===== src/rtl/led_rx_decoder.sv =====
// WS2812-style single-wire receiver: pulse-width bit decode, 24-bit word assembly, latch detect.
// Optional build macro LED_RX_PULSE_CHECK_EN rejects pulses outside [MIN_HIGH, MAX_HIGH].
//
// state | meaning
// SYNC  | waiting for RESET_CYCLES of low before trusting the line
// IDLE  | synchronised, waiting for the first rising edge of a bit
// HIGH  | measuring the high part of a bit
// LOW   | measuring the low gap after a bit (next bit or latch)
module led_rx_decoder #(
    parameter int THRESH       = 13,
    parameter int RESET_CYCLES = 2400,
    parameter int CNT_W        = 12,
    parameter int MIN_HIGH     = 3,
    parameter int MAX_HIGH     = 30
) (
    input  logic        clk,
    input  logic        rst,
    input  logic        din,
    output logic [23:0] rgb,
    output logic        valid,
    output logic        latch,
    output logic        busy,
    output logic        err
);

    typedef enum logic [1:0] {SYNC, IDLE, HIGH, LOW} state_t;

    localparam logic [CNT_W-1:0] CNT_MAX = '1;
    localparam logic [CNT_W-1:0] RST_C   = CNT_W'(RESET_CYCLES);
    localparam logic [CNT_W-1:0] TH_C    = CNT_W'(THRESH);

    state_t           state_q, state_d;
    logic             s1_q, din_s_q, din_d_q;
    logic [CNT_W-1:0] hc_q, hc_d, lc_q, lc_d, hc_inc, lc_inc;
    logic [4:0]       bit_cnt_q, bit_cnt_d;
    logic [22:0]      sreg_q, sreg_d;
    logic             got_q, got_d;
    logic [23:0]      rgb_q, rgb_d;
    logic             valid_q, valid_d, latch_q, latch_d, err_q, err_d, busy_q, busy_d;
    logic             bit_v, pulse_bad;

    assign hc_inc = (hc_q == CNT_MAX) ? hc_q : hc_q + 1'b1;
    assign lc_inc = (lc_q == CNT_MAX) ? lc_q : lc_q + 1'b1;
    assign bit_v  = (hc_q >= TH_C);

`ifdef LED_RX_PULSE_CHECK_EN
    assign pulse_bad = (hc_q < CNT_W'(MIN_HIGH)) || (hc_q > CNT_W'(MAX_HIGH));
`else
    assign pulse_bad = 1'b0;
`endif

    // The FSM runs on the delayed copy of din_s, so a level seen here is already an edge.
    always_comb begin
        state_d   = state_q;
        hc_d      = hc_q;
        lc_d      = lc_q;
        bit_cnt_d = bit_cnt_q;
        sreg_d    = sreg_q;
        got_d     = got_q;
        rgb_d     = rgb_q;
        valid_d   = 1'b0;
        latch_d   = 1'b0;
        err_d     = 1'b0;
        case (state_q)
            SYNC: begin
                if (din_d_q) begin
                    lc_d = '0;
                end else begin
                    lc_d = lc_inc;
                    if (lc_inc >= RST_C) begin
                        lc_d    = '0;
                        state_d = IDLE;
                    end
                end
            end
            IDLE: begin
                if (din_d_q) begin
                    hc_d    = CNT_W'(1);
                    state_d = HIGH;
                end
            end
            HIGH: begin
                if (din_d_q) begin
                    hc_d = hc_inc;
                    if (hc_inc >= RST_C) begin
                        err_d     = 1'b1;
                        hc_d      = '0;
                        lc_d      = '0;
                        bit_cnt_d = '0;
                        sreg_d    = '0;
                        got_d     = 1'b0;
                        state_d   = SYNC;
                    end
                end else if (pulse_bad) begin
                    err_d     = 1'b1;
                    hc_d      = '0;
                    lc_d      = '0;
                    bit_cnt_d = '0;
                    sreg_d    = '0;
                    got_d     = 1'b0;
                    state_d   = SYNC;
                end else begin
                    sreg_d  = {sreg_q[21:0], bit_v};
                    got_d   = 1'b1;
                    lc_d    = CNT_W'(1);
                    state_d = LOW;
                    if (bit_cnt_q == 5'd23) begin
                        rgb_d     = {sreg_q, bit_v};
                        valid_d   = 1'b1;
                        bit_cnt_d = '0;
                    end else begin
                        bit_cnt_d = bit_cnt_q + 5'd1;
                    end
                end
            end
            LOW: begin
                if (din_d_q) begin
                    hc_d    = CNT_W'(1);
                    state_d = HIGH;
                end else begin
                    lc_d = lc_inc;
                    if (lc_inc >= RST_C) begin
                        latch_d   = got_q;
                        got_d     = 1'b0;
                        bit_cnt_d = '0;
                        sreg_d    = '0;
                        lc_d      = '0;
                        state_d   = IDLE;
                    end
                end
            end
            default: state_d = SYNC;
        endcase
        busy_d = (state_d == HIGH) || (state_d == LOW);
    end

    always_ff @(posedge clk or posedge rst) begin
        if (rst) begin
            s1_q      <= 1'b0;
            din_s_q   <= 1'b0;
            din_d_q   <= 1'b0;
            state_q   <= SYNC;
            hc_q      <= '0;
            lc_q      <= '0;
            bit_cnt_q <= '0;
            sreg_q    <= '0;
            got_q     <= 1'b0;
            rgb_q     <= '0;
            valid_q   <= 1'b0;
            latch_q   <= 1'b0;
            err_q     <= 1'b0;
            busy_q    <= 1'b0;
        end else begin
            s1_q      <= din;
            din_s_q   <= s1_q;
            din_d_q   <= din_s_q;
            state_q   <= state_d;
            hc_q      <= hc_d;
            lc_q      <= lc_d;
            bit_cnt_q <= bit_cnt_d;
            sreg_q    <= sreg_d;
            got_q     <= got_d;
            rgb_q     <= rgb_d;
            valid_q   <= valid_d;
            latch_q   <= latch_d;
            err_q     <= err_d;
            busy_q    <= busy_d;
        end
    end

    assign rgb   = rgb_q;
    assign valid = valid_q;
    assign latch = latch_q;
    assign err   = err_q;
    assign busy  = busy_q;

endmodule


===== config.mk =====
export PLATFORM = asap7
export DESIGN_NAME = led_rx_decoder
export DESIGN_NICKNAME = d
export VERILOG_FILES = /design/src/rtl/led_rx_decoder.sv
export SDC_FILE = /design/constraint.sdc
export NUM_CORES = 1
export LEC_CHECK = 0
export BUFFER_PORTS_ARGS = -buffer_cell BUFx2_ASAP7_75t_R
export CORE_MARGIN = 1.2
export CORE_UTILIZATION = 50
export CORNER = TC
export CTS_CLUSTER_DIAMETER = 15
export DETAILED_ROUTE_END_ITERATION = 6
export GPL_TIMING_DRIVEN = 0
export PLACE_DENSITY = 0.7
export SYNTH_ARGS = -nofsm -noshare
export SYNTH_HDL_FRONTEND = slang
export SYNTH_SLANG_ARGS = --single-unit

===== constraint.sdc =====
# times in ps, capacitances in fF
create_clock -name clk -period 830 [get_ports clk]
set_clock_uncertainty 15 [all_clocks]
set_input_delay 0 -clock clk [delete_from_list [all_inputs] [get_ports clk]]
set_output_delay 0 -clock clk [all_outputs]
set_load 1 [all_outputs]

==> summary.md, run 1 <==
| Metric | Value |
|---|---|
| Top cell type by total area after synthesis | `DFFASRHQNx1` |
| Setup TNS | `0 ps` |
| DR vias/cell | `7.13` |
| Initial core utilization | `0.515` |
| Total internal power | `102 µW` |
| Clock-pin slew on the worst setup and hold paths | `26 ps` |
| Placed cells | `685` |
| Final worst path period share | `0.514` |
| Hold slack final | `4.87 ps` |
| Leakage | `0.0645 µW` |
| Yosys warnings | `1` |
| Relative slew slack | `0.702` |
| Maximum vdd drop | `0.000933 V` |
| Worst Setup SP | `lc_q[1]` |
| Post-synthesis sequential area ratio | `0.458` |
| Number of port buffers | `30` |
| Drt pass-1 iters | `4` |
| Resized Gates After CTS | `0` |
| Post-synthesis cell area | `70.3 µm²` |
| Die Area | `203 µm²` |
| Htree depth | `3` |
| Reg2reg end | `sreg_q[16]` |
| Worst R2R Start | `lc_q[1]` |
| Crit path max fanout | `10` |
| Hold Crit Class | `in -> reg` |
| Sequential share of power | `0.445` |
| Final setup margin | `403 ps` |
| Nets | `623` |
| Worst-skew pair later-pin latency | `65 ps` |
| All-Layer GR Usage | `0.0820` |
| Area growth syn-to-layout | `16.2%` |
| Pre-CTS WS | `405 ps` |
| Worst path required time | `860 ps` |
| Critical path class | `reg -> reg` |
| CP endpoint | `sreg_q[16]` |
| Post-Syn Area per Cell | `0.146 µm²` |
| Fmax | `2340 MHz` |
| Core area | `137 µm²` |
| Final setup violating endpoints | `0` |
| Crit-path max cell delay | `83 ps` |
| Ratio of cells with drive above 1 in the final layout | `0.264` |
| Synthesis-stage register bit count | `85` |
| First-pass GRT wire length | `2240 µm` |
| Vias in the first global route | `4677` |
| Slew @ Worst Pin | `95.4 ps` |
| Final HPWL DP | `954 µm` |
| Root Driver | `BUFx4` |
| Switching share of total power | `0.335` |
| Hold_buf cts | `10` |
| Top Ports | `31` |
| Clock Power Share | `0.465` |
| CP cell instances | `OR5x1 -> BUFx3 -> NOR3x1 -> AO221x1 -> AO221x1 -> BUFx2 -> AOI22x1 -> BUFx6f -> OAI21x1` |
| Worst setup SP type | `register` |
| CTS tree | `done` |
| Run status | `completed` |
| Post-layout min period | `427 ps` |
| # DRC | `0` |
| CP Data Arrival Time | `457 ps` |
| Worst R2R Path Depth | `9` |
| Switching power | `51.4 µW` |
| N_diodes | `0` |
| GRT Residual Overflow | `0` |
| Antenna Nets Post-Route | `0` |
| Main area contributors after synthesis | `DFFASRHQNx1, AO221x1, OR3x1` |
| Synthesized instance count | `483` |
| CP endpoint kind | `register` |
| Final hold violation count | `0` |
| CP max-delay cell | `DFFASRHQNx1` |
| Post-synth cell types | `33` |
| Iter 0 DRT Violations | `133` |
| # clock sinks | `85` |
| Final Slew Violations | `0` |
| CP Buf/Inv Count | `3` |
| Rows | `43` |
| CTS Buffer Depth | `2` |
| Finished Layout Cells | `711` |
| Gpl congestion | `0.552` |
| CP delay by family, top | `compound AO/OA/AOI/OAI gates` |
| Total number of vias | `5069` |
| CTS buffer count | `9` |
| Post-CTS Setup Bufs | `0` |
| Die X | `14.3 µm` |
| Combinational power share | `0.090` |
| Routed Wire Length | `1340 µm` |
| Critical path depth | `9` |
| WL per Instance | `1.89 µm` |
| Synth top area share | `0.458` |
| Reg2Reg Setup Slack | `403 ps` |
| Unrepaired setup endpoints after global routing | `no` |
| Die height | `14.3 µm` |
| Power per cell area | `1880 nW/µm²` |
| CP most frequent cell | `AO221x1` |
| Max Cap Violations | `0` |
| Largest net degree at the start of global routing | `39` |
[routing by layer]
layer / routed length [µm] / track usage / vias up
M2: 504 / 0.187 / 2841
M7: 0 / 0 / -
M5: 30 / 0.0224 / 0
M1: - / - / 1901
M4: 108 / 0.0168 / 33
M3: 698 / 0.172 / 294
M6: 0 / 0 / 0
[cell type report]
class,count,area (µm²)
Timing Repair Buffer,42,3.56
Sequential cell,85,32.2
Inverter,57,2.52
Tie cell,85,3.72
Buffer,41,3.38
Fill cell,745,55.0
Tap cell,86,2.51
Clock inverter,2,0.219
Clock buffer,14,1.39
Multi-Input combinational cell,299,32.2
[how the worst min path moves through the flow]
stage | end | slack, ps | start | cells after the start
after floorplan | s1_q | -25 | din | 0
after global placement | s1_q | -10 | din | 1
after detailed placement | s1_q | -10 | din | 1
after CTS | s1_q | 2 | din | 6
after global routing | s1_q | 2 | din | 6
final | s1_q | 5 | din | 6
[worst register-to-register path: cells and delay by family, from the launching register on]
family,cells,stage delay (ps)
buf+inv,3,106
simple gates,2,81
compound gates,4,122
flops,1,83
[stage by stage]
stage | util | total power (µW) | instance area [µm²]
after floorplan | - | 80.9 | 74.0
after global placement | 0.576 | 82.1 | 78.7
after detailed placement | 0.581 | 83.3 | 79.4
after CTS | 0.598 | 154 | 81.7
after global routing | 0.598 | 159 | 81.7
final | 0.598 | 153 | 81.7
[placed cells by master (no fill, tap or decap), types with 11 or more instances in the layout]
| cell | n |
|---|---|
| OAI21x1 | 28 |
| AO21x1 | 27 |
| TIEHIx1 | 85 |
| AND2x2 | 11 |
| OA21x2 | 33 |
| NAND2x1 | 38 |
| OR3x1 | 39 |
| BUFx2 | 78 |
| NOR2x1 | 12 |
| AO221x1 | 31 |
| INVx1 | 56 |
| DFFASRHQNx1 | 85 |
[power by group through the flow]
stage	Sequential, µW	Combinational, µW	Clock [µW]
finish	68.2	13.8	71.2
global route	68.2	14.7	76.0
CTS	68.2	13.6	72.2
detailed placement	70.5	12.8	0
global placement	70.5	11.7	0
floorplan	70.4	10.5	0
[cells in the mapped netlist, drive strengths merged]
cell type   n
OA211       7
NAND2      38
AOI211      5
OR5         4
TIEHI       1
OA21       33
AND2       11
AOI221      1
OAI22       4
XNOR2       1
AO22        1
OR2         7
AOI22       8
AND3       10
OR4         4
NAND3       2
INV        57
AND5        3
AOI21       3
OR3        39
NOR2       12
OA22        5
AO221      31
DFFASRHQN  85
AND4        6
BUF        41
AO21       27
AO222       1
NOR3        4
OAI21      28
AO32        4
[flip-flops by register name, indices dropped and copies added, names as in the netlist]
name / cells
rgb: 24
din_s_q: 1
sreg_q: 23
state_q: 1
busy: 1
err: 1
s1_q: 1
bit_cnt_q: 5
valid: 1
latch: 1
lc_q: 12
got_q: 1
din_d_q: 1
hc_q: 12
[kinds of logic (layout without fill, tap and decap cells)]
family                    count (synthesis)  after routing  share of synthesized area
AOI/OAI and AO/OA                       158            158                      0.270
xor gates and xnor gates                  1              1                    0.00228
buffers and inverters                    98            156                     0.0835
DFF                                      85             85                      0.458
other                                     1             85                   0.000622
and+or+nand+nor                         140            140                      0.185
Power figures use the tool's default switching activity.
==> run 2, diff against run 1 <==
Clock period 830 ps to 410 ps, I/O delays scaled along.
==> run 2 against run 1 <==
Die area unchanged; combinational power up 110%; register-to-register slack worse by 390 ps; sequential cell count unchanged; clock power up 100%.
==> summary.md, run 2 (synthesis gave the netlist of run 1 again) <==
| Metric | Value |
|---|---|
| Run status | `completed` |
| Sequential share of power | `0.442 (-0.003)` |
| Final setup violating endpoints | `0 (unchanged)` |
| Vias in the first global route | `4697 (+0.43%)` |
| Nets | `634 (+1.8%)` |
| CP max-delay cell | `DFFASRHQNx1` |
| Slew @ Worst Pin | `92.6 ps (-2.83 ps)` |
| Switching share of total power | `0.337 (+0.00126)` |
| Htree depth | `3 (unchanged)` |
| Largest net degree at the start of global routing | `39 (unchanged)` |
| Reg2Reg Setup Slack | `9 ps (-394 ps)` |
| Setup TNS | `0 ps (unchanged)` |
| All-Layer GR Usage | `0.0825 (+0.000469)` |
| WL per Instance | `1.88 µm (-0.28%)` |
| Final Slew Violations | `0 (unchanged)` |
| Number of port buffers | `30 (unchanged)` |
| Most frequent cells in the layout | `DFFASRHQNx1, TIEHIx1, BUFx2, INVx1, OR3x1` |
| Relative slew slack | `0.711 (+0.00885)` |
| DR vias/cell | `7.16 (+0.44%)` |
| CP cell instances | `OR5x1 -> BUFx3 -> OR5x1 -> OAI21x1 -> AO221x1 -> BUFx2 -> AOI22x1 -> BUFx6f -> OAI21x1` |
| Worst path required time | `440 ps (-420 ps)` |
| # clock sinks | `85 (unchanged)` |
| # DRC | `0 (unchanged)` |
| Total number of vias | `5170 (+2.0%)` |
| Crit-path max cell delay | `81 ps (-2 ps)` |
| First-pass GRT wire length | `2250 µm (+0.54%)` |
| Power per cell area | `3770 nW/µm² (+100%)` |
| Crit path max fanout | `10 (unchanged)` |
| Die Area | `203 µm² (unchanged)` |
| Total internal power | `207 µW (+100%)` |
| Final setup margin | `9.14 ps (-394 ps)` |
| Rows | `43 (unchanged)` |
| CP endpoint kind | `register` |
| Top Ports | `31 (unchanged)` |
| Final Util | `0.606 (+0.00789)` |
| Pre-CTS WS | `-15.2 ps (-420 ps)` |
| Initial core utilization | `0.515 (unchanged)` |
| CTS Buffer Depth | `2 (unchanged)` |
| Iter 0 DRT Violations | `152 (+14%)` |
| Leakage | `0.0671 µW (+4.1%)` |
| Routed Wire Length | `1360 µm (+1.3%)` |
| CTS tree | `done` |
| Switching power | `105 µW (+100%)` |
| Post-layout min period | `401 ps (-26.0 ps)` |
| Combinational power share | `0.093 (+0.003)` |
| CTS buffer count | `9 (unchanged)` |
| Clock Power Share | `0.465 (about the same)` |
| Area growth syn-to-layout | `17.7%` |
| Placed cell areas | `79.4 µm² (unchanged)` |
| Max reg flops | `24 (unchanged)` |
| Die height | `14.3 µm (unchanged)` |
| Worst-skew pair later-pin latency | `65 ps (about the same)` |
| Root Driver | `BUFx4` |
| Max Cap Violations | `0 (unchanged)` |
| Final HPWL DP | `954 µm (unchanged)` |
| Maximum vdd drop | `0.00190 V (+100%)` |
| Die X | `14.3 µm (unchanged)` |
| Hold Crit Class | `in -> reg` |
| CP Buf/Inv Count | `3 (unchanged)` |
| Gpl congestion | `0.552 (unchanged)` |
| Drt pass-1 iters | `4 (unchanged)` |
| N_diodes | `0 (unchanged)` |
| Finished Cell Area | `82.8 µm² (+1.3%)` |
| Core area | `137 µm² (unchanged)` |
| Critical path class | `reg -> reg` |
| Antenna Nets Post-Route | `0 (unchanged)` |
| CP Data Arrival Time | `431 ps (-26 ps)` |
| Fmax | `2490 MHz (+6.5%)` |
| Final hold violation count | `0 (unchanged)` |
| Total power | `312 µW (+100%)` |
| Final worst path period share | `0.978 (+0.463)` |
| CP delay by family, top | `simple AND/OR/NAND/NOR gates` |
| GRT Residual Overflow | `0 (unchanged)` |
| Worst setup SP type | `register` |
| Ratio of cells with drive above 1 in the final layout | `0.277 (+0.0127)` |
| Clock-pin slew on the worst setup and hold paths | `26 ps (about the same)` |
-- run 2: worst register-to-register path: cells and delay by family, from the launching register on --
kind / cells / stage delay (ps)
compound gates: 4 / 90
buf+inv: 3 / 90
flops: 1 / 81
simple gates: 2 / 106
-- run 2: final timing paths --
check                        start  depth (start not counted)    endpoint
hold / removal                 din                          6        s1_q
max in group asynchronous      rst                          8     rgb[20]
min in group asynchronous      rst                          7       latch
setup reg to reg           lc_q[1]                          9  sreg_q[16]
hold reg to reg               s1_q                          1     din_s_q
setup / recovery           lc_q[1]                          9  sreg_q[16]
-- run 2: repair_timing --
action | 4_1_cts | 5_1_grt
setup endpoints to repair | 27 | 35
setup buffers | 5 | 5
hold endpoints to repair | 56 | 0
pin swaps | 0 | 1
hold buffers | 10 | 0
gates resized for setup | 1 | 7
gates cloned | 0 | 1
-- run 2: through the flow --
step | hold slack (ps) | std cells
3_3_place_gp | -9.56 | 683
4_1_cts | 1.68 | 716
5_1_grt | 2.45 | 722
2_1_floorplan | -25.4 | 567
6_report | 4.67 | 722
3_5_place_dp | -9.51 | 685
-- run 2: routing by layer --
layer	wire, µm	vias up	GRT usage	part of all wire
M7	0	-	0	0
M2	514	2929	0.188	0.38
M6	0	0	0	0
M4	106	34	0.0168	0.078
M5	30	0	0.0224	0.022
M3	708	284	0.173	0.52
M1	-	1923	-	-
-- run 2: area by class of cell --
type,instances,area [µm²]
Buffer,41,3.50
Clock buffer,14,1.39
Clock inverter,2,0.219
Fill cell,740,53.9
Inverter,57,2.52
Multi-Input combinational cell,299,32.2
Sequential cell,85,32.2
Tap cell,86,2.51
Tie cell,85,3.72
Timing Repair Buffer,53,4.52
-- run 2: power by group through the flow --
| stage | logic (µW) | clock network (µW) | registers, µW |
|---|---|---|---|
| 6_report | 28.9 | 145 | 138 |
| 5_1_grt | 30.7 | 154 | 138 |
| 4_1_cts | 27.6 | 146 | 138 |
| 3_5_place_dp | 25.9 | 0 | 143 |
| 3_3_place_gp | 23.6 | 0 | 143 |
| 2_1_floorplan | 21.2 | 0 | 142 |
==> run 3, diff against run 2 <==
Settings changed: GPL_TIMING_DRIVEN 0 to 1.
==> run 3 against run 2 <==
Via count decreased by 3.0%; sequential cell count unchanged; combinational power decreased by 5%; first-iteration DRC count increased by 53%; largest cell class unchanged; largest power group unchanged; non-clock buffer count decreased by 11; clock-buffer cell count decreased by 2; worst hold slack improved by 0.50 ps; wire length decreased by 5.2%; sequential share of layout area increased by 0.41 points; total power increased by 1.4%; design area decreased by 1.0%; die area unchanged.
==> summary.md, run 3 (synthesis gave the netlist of run 1 again) <==
| Metric | Value |
|---|---|
| GRT Residual Overflow | `0 (unchanged)` |
| CTS Buffer Depth | `2 (unchanged)` |
| Final Slew Violations | `0 (unchanged)` |
| Initial core utilization | `0.515 (unchanged)` |
| Die height | `14.3 µm (unchanged)` |
| WL per Instance | `1.81 µm (-3.7%)` |
| First-pass GRT wire length | `2140 µm (-4.7%)` |
| Placed cells | `675 (-1.5%)` |
| Most frequent cells in the layout | `DFFASRHQNx1, TIEHIx1, INVx1, BUFx2` |
| Rows | `43 (unchanged)` |
| Unrepaired setup endpoints after global routing | `no` |
| Finished Cell Area | `81.9 µm² (-1.0%)` |
| Run status | `completed` |
| Nets | `623 (-1.7%)` |
| Antenna Nets Post-Route | `0 (unchanged)` |
| Number of port buffers | `30 (unchanged)` |
| Core area | `137 µm² (unchanged)` |
| Final setup violating endpoints | `0 (unchanged)` |
| Drt pass-1 iters | `4 (unchanged)` |
| Routed Wire Length | `1290 µm (-5.2%)` |
| # DRC | `0 (unchanged)` |
| Maximum vdd drop | `0.00205 V (+7.8%)` |
| CP endpoint kind | `register` |
| Htree depth | `3 (unchanged)` |
| Combinational power share | `0.087 (-0.006)` |
| Total internal power | `209 µW (+0.98%)` |
| All-Layer GR Usage | `0.0781 (-0.00433)` |
| Switching power | `107 µW (+2.3%)` |
| Clock Power Share | `0.477 (+0.012)` |
| Final worst path period share | `0.985 (+0.00710)` |
| DR vias/cell | `7.05 (-1.5%)` |
| Setup TNS | `0 ps (unchanged)` |
| N_diodes | `0 (unchanged)` |
| CP Data Arrival Time | `449 ps (+18 ps)` |
| Total power | `316 µW (+1.4%)` |
| Worst setup SP type | `register` |
| Fill cells | `722 (-2.4%)` |
| Gpl congestion | `0.515 (-6.8%)` |
| Worst path required time | `456 ps (+15 ps)` |
| Max Cap Violations | `0 (unchanged)` |
| Post-layout min period | `404 ps (+2.91 ps)` |
| Area growth syn-to-layout | `16.5%` |
| Die X | `14.3 µm (unchanged)` |
| # clock sinks | `85 (unchanged)` |
| Final HPWL DP | `841 µm (-12%)` |
| Die Area | `203 µm² (unchanged)` |
| Multi-input logic area | `32.2 µm² (about the same)` |
| Clock-pin slew on the worst setup and hold paths | `26 ps (about the same)` |
| Top Ports | `31 (unchanged)` |
| Fmax | `2480 MHz (-0.72%)` |
| Power per cell area | `3860 nW/µm² (+2.5%)` |
| Hold Crit Class | `in -> async` |
| Max reg flops | `24 (unchanged)` |
| Leakage | `0.0666 µW (-0.80%)` |
| Finished Layout Cells | `711 (-1.5%)` |
| Relative slew slack | `0.527 (-0.184)` |
| Ratio of cells with drive above 1 in the final layout | `0.266 (-0.0111)` |
| Critical path class | `reg -> reg` |
| Largest net degree at the start of global routing | `86 (+120%)` |
| Register area | `32.2 µm² (unchanged)` |
| Worst-skew pair later-pin latency | `66 ps (about the same)` |
| Crit path max fanout | `25 (+15)` |
| Placed cell areas | `78.5 µm² (-1.2%)` |
| Switching share of total power | `0.339 (+0.00284)` |
| CTS tree | `done` |
| Sequential share of power | `0.436 (-0.006)` |
| Vias in the first global route | `4557 (-3.0%)` |
| Iter 0 DRT Violations | `232 (+53%)` |
| Root Driver | `BUFx4` |
| Total number of vias | `5016 (-3.0%)` |
| Final hold violation count | `0 (unchanged)` |
| Slew @ Worst Pin | `151 ps (+58.9 ps)` |
| CTS buffer count | `9 (unchanged)` |
==> run 3: per-stage QoR <==
step / utilization / hold WS, ps / worst slack, ps
finish: 0.600 / 5.17 / 6.23
global placement: 0.574 / -9.49 / 7.28
floorplan: - / -25.4 / 14.5
CTS: 0.595 / 7.52 / 2.66
detailed placement: 0.574 / -9.12 / 1.92
global route: 0.600 / 9.62 / 0.0610
==> run 3: power groups by stage <==
stage	clock network, µW	registers, µW	logic [µW]
3_5_place_dp	0	142	25.8
5_1_grt	162	138	29.3
6_report	151	138	27.5
4_1_cts	153	138	27.2
3_3_place_gp	0	142	25.4
2_1_floorplan	0	142	21.2
==> run 3: final timing paths <==
kind	start	endpoint	slack, ps	cells after the start
setup reg to reg	hc_q[4]	hc_q[3]	6	8
min in group clk	din	s1_q	21	7
hold / removal	rst	din_s_q	5	6
max in group asynchronous	rst	rgb[13]	324	6
hold reg to reg	din_s_q	din_d_q	32	1
setup / recovery	hc_q[4]	hc_q[3]	6	8
==> run 3: worst max-delay path, stage by stage (launching register included) <==
cell and delay, ps:
DFFASRHQNx1 65, OR5x1 58, BUFx3 24, OR4x1 37
AO32x1 39, AO32x1 39, BUFx3 43, OA211x2 53
AO21x1 24
==> run 3: layout make-up <==
| class | instances | area share |
|---|---|---|
| Tie cell | 85 | 0.0454 |
| Sequential cell | 85 | 0.393 |
| Clock buffer | 12 | 0.0164 |
| Timing Repair Buffer | 83 | 0.0859 |
| Clock inverter | 4 | 0.00463 |
| Multi-Input combinational cell | 299 | 0.393 |
| Inverter | 57 | 0.0306 |
| Tap cell | 86 | 0.0306 |
==> run 3: repair_timing <==
| item | in CTS | in global routing |
|---|---|---|
| hold endpoints to repair | 86 | 0 |
| hold buffers | 9 | 0 |
| pin swaps | 0 | 2 |
| cloned | 0 | 0 |
| endpoints found under the setup margin | 1 | 40 |
| gates resized for setup | 0 | 2 |
| setup buffers | 4 | 7 |
==> run 3: layer usage <==
| layer | wire, µm | up-vias | global-route usage |
|---|---|---|---|
| M7 | 0 | - | 0 |
| M1 | - | 1901 | - |
| M5 | 33 | 0 | 0.0268 |
| M4 | 97 | 33 | 0.0158 |
| M2 | 475 | 2788 | 0.173 |
| M6 | 0 | 0 | 0 |
| M3 | 682 | 294 | 0.164 |
